==> config.mk <==
export PLATFORM = asap7
export DESIGN_NAME = sw_debounce
export DESIGN_NICKNAME = d
export VERILOG_FILES = /design/src/rtl/sw_debounce.sv
export SDC_FILE = /design/constraint.sdc
export NUM_CORES = 1
export LEC_CHECK = 0
export BUFFER_PORTS_ARGS = -buffer_cell BUFx2_ASAP7_75t_R
export CELL_PAD_IN_SITES_DETAIL_PLACEMENT = 1
export CELL_PAD_IN_SITES_GLOBAL_PLACEMENT = 2
export CORE_UTILIZATION = 42
export CORNER = WC
export DETAILED_ROUTE_END_ITERATION = 10
export GPL_ROUTABILITY_DRIVEN = 0
export PLACE_DENSITY_LB_ADDON = 0.1
export SYNTH_ARGS = -nofsm -noshare
export SYNTH_HDL_FRONTEND = slang
export SYNTH_SLANG_ARGS = --single-unit
==> constraint.sdc <==
# times in ps, capacitances in fF
create_clock -name clk -period 640 [get_ports clk]
set_input_delay 64 -clock clk [delete_from_list [all_inputs] [get_ports clk]]
set_output_delay 64 -clock clk [all_outputs]
set_load 1 [all_outputs]
==> src/rtl/sw_debounce.sv <==
// Eight-channel DIP switch debouncer: two-flop synchronizer, per-bit
// stability counter, and registered rise/fall pulses aligned with switch_db.
module sw_debounce #(
    parameter int DB_CNT = 500000,
    parameter int CNT_W  = 20
) (
    input  logic       clk,
    input  logic       rst,
    input  logic [7:0] switch,
    output logic [7:0] switch_db,
    output logic [7:0] sw_rise,
    output logic [7:0] sw_fall,
    output logic       sw_changed
);

    localparam logic [CNT_W-1:0] LIM = CNT_W'(DB_CNT - 1);

    logic [7:0]       r_sync1;
    logic [7:0]       r_sync2;
    logic [7:0]       r_db;
    logic [7:0]       r_rise;
    logic [7:0]       r_fall;
    logic             r_chg;
    logic [CNT_W-1:0] r_cnt [8];

    logic [7:0]       w_diff;
    logic [7:0]       w_hit;

    assign w_diff = r_sync2 ^ r_db;

    // A hit is the DB_CNT-th consecutive sample disagreeing with switch_db.
    always_comb begin
        w_hit = '0;
        for (int i = 0; i < 8; i++) begin
            w_hit[i] = w_diff[i] && (r_cnt[i] == LIM);
        end
    end

    always_ff @(posedge clk) begin
        if (rst) begin
            r_sync1 <= '0;
            r_sync2 <= '0;
            r_db    <= '0;
            r_rise  <= '0;
            r_fall  <= '0;
            r_chg   <= 1'b0;
            for (int i = 0; i < 8; i++) begin
                r_cnt[i] <= '0;
            end
        end else begin
            r_sync1 <= switch;
            r_sync2 <= r_sync1;
            for (int i = 0; i < 8; i++) begin
                if (!w_diff[i] || w_hit[i]) begin
                    r_cnt[i] <= '0;
                end else begin
                    r_cnt[i] <= r_cnt[i] + 1'b1;
                end
            end
            // A hit only occurs on a differing bit, so flipping loads sync2.
            r_db   <= r_db ^ w_hit;
            r_rise <= w_hit & r_sync2;
            r_fall <= w_hit & ~r_sync2;
            r_chg  <= |w_hit;
        end
    end

    assign switch_db  = r_db;
    assign sw_rise    = r_rise;
    assign sw_fall    = r_fall;
    assign sw_changed = r_chg;

endmodule
==> results of run 1 <==
-- state kept, by name (all words and copies together) (netlist names) --
register / count
r_sync1: 8
sw_rise: 8
r_sync2: 8
switch_db: 8
sw_fall: 8
sw_changed: 1
r_cnt: 160
-- cell families after synthesis --
logic type	Yosys count	share of synthesized area
xor gates and xnor gates	55	0.0718
DFF	201	0.477
buffers and inverters	92	0.0428
AOI/OAI and AO/OA	60	0.0579
and+or+nand+nor	464	0.351
-- synthesized netlist by cell type (all sizes together) --
cell type and n:
XNOR2 10, AOI211 2, NOR2 25, INV 53, NAND3 3, OR2 32
NOR3 9, OA21 1, OR3 51, XOR2 45, DFFHQN 201, BUF 39
NAND2 72, AO21 3, OA211 9, OR5 16, AND3 121, OR4 34
AOI21 1, AND5 6, OAI21 42, AO32 1, AND2 65, OA31 1
AND4 30
-- repair_timing --
item,4_1_cts,5_1_grt
hold endpoints to repair,11,6
endpoints found under the setup margin,0,0
hold buffers,20,6
-- critical path, stage by stage, from the launching register on --
cell and delay (ps):
DFFHQNx1_ASAP7_75t_R 104, OR5x1_ASAP7_75t_R 113, OR5x1_ASAP7_75t_R 113, OR4x1_ASAP7_75t_R 82
XOR2x2_ASAP7_75t_R 59, AND2x4_ASAP7_75t_R 26
-- per-layer routing --
| layer | track usage | wire (um) | up-vias | share of wire |
|---|---|---|---|---|
| M7 | 0 | 0 | - | 0 |
| M1 | - | - | 3110 | - |
| M2 | 0.153 | 861 | 3995 | 0.43 |
| M4 | 0.0147 | 91 | 53 | 0.046 |
| M6 | 0 | 0 | 0 | 0 |
| M5 | 0.0154 | 54 | 0 | 0.027 |
| M3 | 0.139 | 988 | 157 | 0.49 |
-- stage by stage --
| stage | util | cells | hold WS [ps] | power (mW) |
|---|---|---|---|---|
| 5_1_grt | 0.467 | 1076 | 20.7 | 0.582 |
| 2_1_floorplan | - | 872 | 71.7 | 0.313 |
| 6_report | 0.467 | 1076 | 30.3 | 0.566 |
| 3_3_place_gp | 0.437 | 1002 | 73.4 | 0.315 |
| 4_1_cts | 0.466 | 1070 | 0.276 | 0.571 |
| 3_5_place_dp | 0.437 | 1002 | 72.6 | 0.315 |
-- worst max path at each step --
stage                               to  slack, ps  cells past startpoint
after floorplan           r_cnt[1][37]        147                      7
after global placement    r_cnt[1][37]        127                      5
after detailed placement  r_cnt[1][37]        119                      5
after CTS                 r_cnt[1][37]        119                      5
after global routing      r_cnt[1][31]        101                      6
final                     r_cnt[1][37]        122                      5
-- layout make-up --
cell class | count | area [um^2] | share of cell area
clock buffer | 47 | 6.88 | 0.0507
timing repair buffer | 69 | 5.03 | 0.0371
tap | 126 | 3.67 | 0.0271
clock inverter | 1 | 0.0729 | 0.000537
inverter | 53 | 2.33 | 0.0172
multi-input combinational | 579 | 59.0 | 0.435
sequential | 201 | 58.6 | 0.432
-- where the power goes --
part           internal [mW]  total [mW]  switching [mW]
registers              0.294       0.296         0.00143
clock network          0.155       0.259           0.104
logic                0.00473      0.0108         0.00497
total                  0.454       0.566           0.110
==> metrics.md, run 1 <==
| Metric | Value |
|---|---|
| Status | complete, no violations |
| Clock network latency to the later pin of the worst-skew pair | 141 ps |
| Setup TNS | 0 ps |
| Post-synthesis cell type with the largest combined area | DFFHQNx1_ASAP7_75t_R |
| Wirelength per Cell | 1.86 um |
| Synth warnings | 1 |
| Height of the die | 19.1 um |
| Worst Hold Endpoint | r_sync1[0] |
| Row count | 63 |
| Max Buffers Root-to-Sink | 3 |
| Antenna viol nets, final | 0 |
| Post-Syn Instances | approximately 870 |
| Area contributors post-synth | DFFHQNx1_ASAP7_75t_R (48%), AND3x1_ASAP7_75t_R (8.6%), XOR2x2_ASAP7_75t_R (5.9%) |
| Depth of the CTS H-tree | 1 |
| Area of the mapped netlist | 123 um^2 |
| Setup repair after global routing missed its margin | false |
| Highest Clock Rate | just under 2000 MHz |
| P&R area growth vs syn | 10.4% |
| Final critical-path required period | 518 ps |
| Critical register-to-register path endpoint | r_cnt[1][37] |
| WL final | between 1500 and 2000 um |
| Total Routing Usage GR | 0.0665 |
| Post-route DRC | 0 |
| Number of global-route vias before repair | about 7.3k |
| Most common library cell in the layout ignoring fill and taps | DFFHQNx1_ASAP7_75t_R |
| First-pass GRT wire length | about 3300 um |
| Ratio of routed vias to standard cells | just under 7 |
| Count of final hold-check violations | 0 |
| Critical Path Fanout Max | 9 |
| Count of distinct cell types in the synthesized netlist | 27 |
| Buffers added on ports | 34 |
| Proportion of layout cells with a drive suffix above 1 | 0.296 |
| Category of the most critical setup path | register to register |
| Setup slack of the worst register-to-register path | 122 ps |
| Final setup violating endpoints | 0 |
| Fillers | 1761 |
| Final clock skew | between 10 and 15 ps |
| Total power density per cell area | about 4200 mW/mm^2 |
| Register bit count reported by yosys | between 200 and 250 |
| Total placed instance area | roughly 130 um^2 |
| Depth of the most critical reg-to-reg path | 5 |
| Pre-CTS worst setup slack | between 100 and 150 ps |
| Lkg Pwr | roughly 1700 nW |
| Total overflow reported by the global router | 0 |
| Worst vdd rail ir drop | ~0.0014 V |
| Transition time at the pin with the least slew margin | just over 200 ps |
| Number of nets in the layout | 940 |
| Mean cell area of the mapped netlist | approximately 0.14 um^2 |
| Critical path launch point type | register |
| Total CTS buffers | 26 |
| Max Transition Viols Final | 0 |
| Std-Cell Core Area | slightly below 300 um^2 |
| Area of the die | 365 um^2 |
| I/O pin cnt | 35 |
| Pre-Repair DR Iteration Count | 4 |
| Horizontal die dimension | between 15 and 20 um |
| Via count | ~7.3k |
| RR Startpoint | r_cnt[1][20] |
| Diode count | 0 |
| Share of the clock period used by the worst path after layout | 0.810 |
| Top cell type's share of synthesized area | 0.477 |
| Sink count of the clock tree | 201 |
| Post-route design area | between 100 and 150 um^2 |
| Slew Limit Headroom | 0.359 |
| Placed wire-length estimate after detailed placement | 1430 um |
| Post-CTS setup buffer count | 0 |
| Iter 0 DRT Violations | 171 |
| Hold-critical path depth | 5 |
| Clock tree from TritonCTS | done |
| Crit path arrival time | about 640 ps |
| Starting Density | 0.423 |
| Max-cap viol count | 0 |
| Crit. Startpoint | r_cnt[1][20] |
| Maximum number of pins on one net before global-route repair | 21 |
| Min-delay worst type | input port to register |
| Worst path required time | about 760 ps |
| Number of resized instances in the post-cts repair step | 0 |
| Sort of element at the end of the critical path | register |
| HP Start | switch[0] |
| Syn_nets | about 880 |
| Clk root buf | BUFx4_ASAP7_75t_R |
| Seq/Total Area, Yosys | 0.477 |
| Post-route worst setup slack | about 120 ps |
| Most used cells in the layout excluding fill and tap cells | DFFHQNx1_ASAP7_75t_R (201), AND3x1_ASAP7_75t_R (121), BUFx2_ASAP7_75t_R (78) |
| Clock slew seen by the registers of the worst setup and hold paths | between 20 and 25 ps |
Power figures use the tool's default switching activity.
==> inputs of run 2 (changes only) <==
Clock period 640 ps to 480 ps, I/O delays scaled along.
==> metrics.md, run 2 (synthesis results as in run 1) <==
| Metric | Value |
|---|---|
| Status | complete, no violations |
| Area of the die | ~370 um^2 |
| Lkg Pwr | between 1500 and 2000 nW |
| Std-Cell Core Area | approximately 290 um^2 |
| Clock tree from TritonCTS | done |
| Crit. path cell count | 5 |
| Ratio of routed vias to standard cells | between 6 and 7 |
| Post-CTS setup buffer count | 0 |
| Starting Density | 0.423 |
| Placed wire-length estimate after detailed placement | between 1500 and 2000 um |
| Critical register-to-register path endpoint | r_cnt[1][37] |
| Total Routing Usage GR | 0.0712 |
| Max Transition Viols Final | 0 |
| Via count | around 7.6k |
| Setup slack of the worst register-to-register path | between 20 and 25 ps |
| Number of flip-flops under the largest register name | 160 |
| Depth of the CTS H-tree | 1 |
| Crit path arrival time | roughly 580 ps |
| Horizontal die dimension | 19.1 um |
| Final worst hold slack | ~15 ps |
| Setup repair after global routing missed its margin | false |
| Proportion of layout cells with a drive suffix above 1 | 0.342 |
| Diode count | 0 |
| Sort of element at the end of the critical path | register |
| Clk root buf | BUFx4_ASAP7_75t_R |
| Pre-Repair DR Iteration Count | 3 |
| Row count | 63 |
| Number of buffer and inverter stages on the critical path | 0 |
| Total power density per cell area | approximately 5300 mW/mm^2 |
| P&R area growth vs syn | 14.3% |
| Fillers | between 1.5k and 2k |
| Total placed cells including tap cells | about 1.1k |
| CP Capture Point | r_cnt[1][37] |
| Number of global-route vias before repair | slightly below 8k |
| Crit. Startpoint | r_cnt[1][24] |
| Worst vdd rail ir drop | around 0.0022 V |
| Cell Chain, Critical Path | OR5x1 > OR5x1 > OR4x1 > XOR2x2 > AND2x4 |
| Worst path required time | approximately 600 ps |
| Final setup violating endpoints | 0 |
| Overall power of the completed layout | about 0.75 mW |
| Max Buffers Root-to-Sink | 3 |
| Critical-path top delay cell | OR5x1_ASAP7_75t_R |
| Sink count of the clock tree | ~200 |
| Final critical-path required period | around 460 ps |
| Clock network latency to the later pin of the worst-skew pair | roughly 140 ps |
| Count of final hold-check violations | 0 |
| Critical Path Fanout Max | 7 |
| Family with the most delay on the worst path | simple AND/OR/NAND/NOR gates |
| Final clock skew | a little over 10 ps |
| Most used cells in the layout excluding fill and tap cells | DFFHQNx1_ASAP7_75t_R (201), BUFx2_ASAP7_75t_R (138), AND3x1_ASAP7_75t_R (121) |
| Highest Clock Rate | 2190 MHz |
| Iter 0 DRT Violations | between 100 and 150 |
| Most common library cell in the layout ignoring fill and taps | DFFHQNx1_ASAP7_75t_R |
| Critical path launch point type | register |
| Antenna viol nets, final | 0 |
| Maximum number of pins on one net before global-route repair | 21 |
| Delay of the slowest cell on the worst path | around 100 ps |
| Transition time at the pin with the least slew margin | around 210 ps |
| Height of the die | 19.1 um |
| Total CTS buffers | 27 |
| WL final | about 2100 um |
| Most prevalent standard cell on the critical path | OR5x1_ASAP7_75t_R |
| Total overflow reported by the global router | 0 |
| Number of nets in the layout | 1006 |
| Slew Limit Headroom | 0.348 |
| Clock slew seen by the registers of the worst setup and hold paths | about 22 ps |
| Post-route DRC | 0 |
| Category of the most critical setup path | register to register |
| RR Startpoint | r_cnt[1][24] |
| Share of the clock period used by the worst path after layout | 0.952 |
| Buffers added on ports | 34 |
| First-pass GRT wire length | about 3600 um |
| Depth of the most critical reg-to-reg path | 5 |
| Register ranked first by flip-flop count | r_cnt |
| Wirelength per Cell | 1.85 um |
| Layout Cells excl Fill | ~1.1k |
| Max-cap viol count | 0 |
| Min-delay worst type | input port to register |
| I/O pin cnt | 35 |
[run 2: cell count changes in the layout (fill, tap and decap cells not counted)]
cell and change:
BUFx6f_ASAP7_75t_R +2, BUFx3_ASAP7_75t_R +2, BUFx4f_ASAP7_75t_R +3, BUFx10_ASAP7_75t_R -2, NOR2x1_ASAP7_75t_R -1, BUFx2_ASAP7_75t_R +60
NOR2x2_ASAP7_75t_R +1
[run 2: metal layers]
layer	global-route usage	vias to the layer above	wire length, um
M6	0	0	0
M2	0.159	4158	896
M4	0.0151	64	96
M3	0.154	163	1060
M7	0	-	0
M5	0.0161	0	58
M1	-	3241	-
[run 2: worst min path at each step]
stage	from	end	depth (start not counted)
final	switch[5]	r_sync1[5]	5
after global routing	switch[0]	r_sync1[0]	5
after CTS	rst	r_sync2[0]	4
after detailed placement	r_sync1[6]	r_sync2[6]	1
after global placement	r_sync1[1]	r_sync2[1]	1
after floorplan	switch[0]	r_sync1[0]	1
[run 2: through the flow]
stage | cell area, um^2 | worst slack [ps] | TNS (ps) | utilization
6_report | 140 | 23.2 | 0 | 0.484
5_1_grt | 140 | 7.28 | 0 | 0.484
4_1_cts | 140 | 12.5 | 0 | 0.484
3_5_place_dp | 132 | 17.3 | 0 | 0.453
3_3_place_gp | 132 | 25.8 | 0 | 0.453
2_1_floorplan | 123 | -13.2 | -18.3 | -
[run 2: layout make-up]
type,instances,area (um^2),share of cell area
multi-input cells,579,59.1,0.421
flip-flops and latches,201,58.6,0.417
repair buffers,134,9.94,0.0708
clock buffers,47,6.75,0.0481
well taps,126,3.67,0.0262
inverters,53,2.33,0.0166
clock inverters,1,0.0729,0.000519
[run 2: worst min-delay path, cell delays in order]
cell and delay [ps]:
BUFx2_ASAP7_75t_R 23, BUFx2_ASAP7_75t_R 26, BUFx2_ASAP7_75t_R 26, AND2x2_ASAP7_75t_R 27, BUFx2_ASAP7_75t_R 26
[run 2: power by group]
part           internal, mW  total, mW  switching [mW]
Clock                 0.201      0.341           0.140
Sequential            0.393      0.395         0.00136
Combinational       0.00697     0.0156         0.00742
[run 2: what timing repair did]
| item | CTS | global route |
|---|---|---|
| setup endpoints to repair | 0 | 4 |
| hold endpoints to repair | 16 | 2 |
| gates resized for setup | 0 | 1 |
| hold buffers | 26 | 1 |
==> inputs of run 3 (changes only) <==
Settings changed: CORE_ASPECT_RATIO from default to 0.6, CORE_MARGIN from default to 2.
==> metrics.md, run 3 (synthesis results as in run 1) <==
| Metric | Value |
|---|---|
| Antenna viol nets, final | 0 |
| Maximum number of pins on one net before global-route repair | 25 |
| Status | complete, no violations |
| Share of the clock period used by the worst path after layout | 0.956 |
| Number of nets in the layout | ~1000 |
| Clock group share of total power | 0.414 |
| Switching pwr | 0.139 mW |
| WL final | ~2100 um |
| Buffers added on ports | 34 |
| Final setup violating endpoints | 0 |
| Proportion of layout cells with a drive suffix above 1 | 0.316 |
| Final clock skew | between 9 and 10 ps |
| Sink count of the clock tree | 201 |
| Most prevalent standard cell on the critical path | OR5x1_ASAP7_75t_R |
| Cell Chain, Critical Path | OR5x1 > OR5x1 > OR4x1 > XOR2x2 > AND2x4 |
| P&R area growth vs syn | 11.4% |
| Total Routing Usage GR | 0.0563 |
| Ratio of routed vias to standard cells | 6.99 |
| Post-route worst setup slack | between 20 and 25 ps |
| Wirelength per Cell | between 1.5 and 2 um |
| Number of global-route vias before repair | between 7k and 8k |
| Max-cap viol count | 0 |
| Min-delay worst type | input port to register |
| Total CTS buffers | 13 |
| Pre-CTS worst setup slack | ~2.9 ps |
| Clock slew seen by the registers of the worst setup and hold paths | approximately 23 ps |
| Worst path required time | 573 ps |
| Critical path launch point type | register |
| Pint | around 0.56 mW |
| Critical-path top delay cell | OR5x1_ASAP7_75t_R |
| First-pass GRT wire length | between 3000 and 4000 um |
| Most common library cell in the layout ignoring fill and taps | DFFHQNx1_ASAP7_75t_R |
| Post-layout utilization of the core | 0.480 |
| Slew Limit Headroom | 0.381 |
| Placed wire-length estimate after detailed placement | 1570 um |
| Height of the die | approximately 17 um |
| Max Buffers Root-to-Sink | 3 |
| Max Transition Viols Final | 0 |
| Transition time at the pin with the least slew margin | roughly 200 ps |
| Count of final hold-check violations | 0 |
| Setup repair after global routing missed its margin | false |
| Area of the die | roughly 450 um^2 |
| Sort of element at the end of the critical path | register |
| Sequential share of power | 0.565 |
| Depth of the CTS H-tree | 1 |
| Via count | 7483 |
| Clock network latency to the later pin of the worst-skew pair | around 110 ps |
| Fraction of power consumed by combinational cells | 0.021 |
| Diode count | 0 |
| Most used cells in the layout excluding fill and tap cells | DFFHQNx1_ASAP7_75t_R (201), AND3x1_ASAP7_75t_R (121), BUFx2_ASAP7_75t_R (118) |
| Post-route DRC | 0 |
| Starting Density | 0.430 |
| Row count | between 40 and 50 |
| Delay of the slowest cell on the worst path | approximately 100 ps |
| Worst vdd rail ir drop | between 0.003 and 0.004 V |
| Switching Fraction | 0.200 |
| Lkg Pwr | between 1500 and 2000 nW |
| Final critical-path required period | between 400 and 500 ps |
| Post-route design area | around 140 um^2 |
| I/O pin cnt | 35 |
| Final worst hold slack | approximately 18 ps |
| Clk root buf | BUFx8_ASAP7_75t_R |
| Total overflow reported by the global router | 0 |
| Std-Cell Core Area | about 290 um^2 |
| Pre-Repair DR Iteration Count | 3 |
| Total power density per cell area | just over 5000 mW/mm^2 |
| Category of the most critical setup path | register to register |
| Total placed instance area | ~130 um^2 |
| Crit path arrival time | between 500 and 600 ps |
| Iter 0 DRT Violations | approximately 150 |
| Post-CTS setup buffer count | 0 |
| Number of flip-flops under the largest register name | 160 |
| Clock tree from TritonCTS | done |
| Register ranked first by flip-flop count | r_cnt |
| Highest Clock Rate | 2180 MHz |
| Critical Path Fanout Max | 6 |
| Horizontal die dimension | 26.1 um |
==> run 3: cell count changes in the layout (fill, tap and decap cells not counted), sizes merged <==
cell / previous run / this run
BUF: 181 / 141
==> run 3: through the flow <==
stage	total power [mW]	TNS (ps)	std cells
5_1_grt	0.715	0	1071
4_1_cts	0.703	0	1071
3_3_place_gp	0.420	0	1034
2_1_floorplan	0.417	-18.3	872
3_5_place_dp	0.420	0	1034
6_report	0.699	0	1071
==> run 3: layout make-up <==
type                       count  area, um^2
clock inverter                 1      0.0729
timing repair buffer         122        9.13
multi-input combinational    579        59.3
fill                        1763         149
tap                           96        2.80
inverter                      53        2.33
sequential                   201        58.6
clock buffer                  19        4.69
==> run 3: worst paths after layout <==
| kind | from | to | slack (ps) | depth (start not counted) |
|---|---|---|---|---|
| max | r_cnt[1][23] | r_cnt[1][37] | 21 | 5 |
| min | switch[3] | r_sync1[3] | 18 | 4 |
| max reg2reg | r_cnt[1][23] | r_cnt[1][37] | 21 | 5 |
| min reg2reg | r_sync1[0] | r_sync2[0] | 64 | 1 |
==> run 3: repair_timing <==
action / in CTS / in global routing
hold buffers: 17 / 0
hold endpoints to repair: 9 / 0
endpoints found under the setup margin: 3 / 2
resized for setup: 1 / 1
pin swaps: 0 / 0
==> run 3: per-layer routing <==
layer | part of all wire | global-route usage | routed length, um
M2 | 0.46 | 0.135 | 962
M3 | 0.47 | 0.112 | 989
M4 | 0.047 | 0.0168 | 98
M5 | 0.023 | 0.00931 | 48
M6 | 0 | 0 | 0
M7 | 0 | 0 | 0
==> run 3: critical path: cells and delay by family (launching register included) <==
kind,cells,cell delay [ps]
flip-flops,1,91
AND/OR/NAND/NOR,4,290
XOR/XNOR,1,59
==> run 3: power by group through the flow <==
stage / logic, mW / clock network [mW] / registers (mW)
floorplan: 0.00955 / 0 / 0.408
global placement: 0.0125 / 0 / 0.408
global route: 0.0155 / 0.305 / 0.394
finish: 0.0146 / 0.289 / 0.395
detailed placement: 0.0128 / 0 / 0.408
CTS: 0.0147 / 0.294 / 0.395
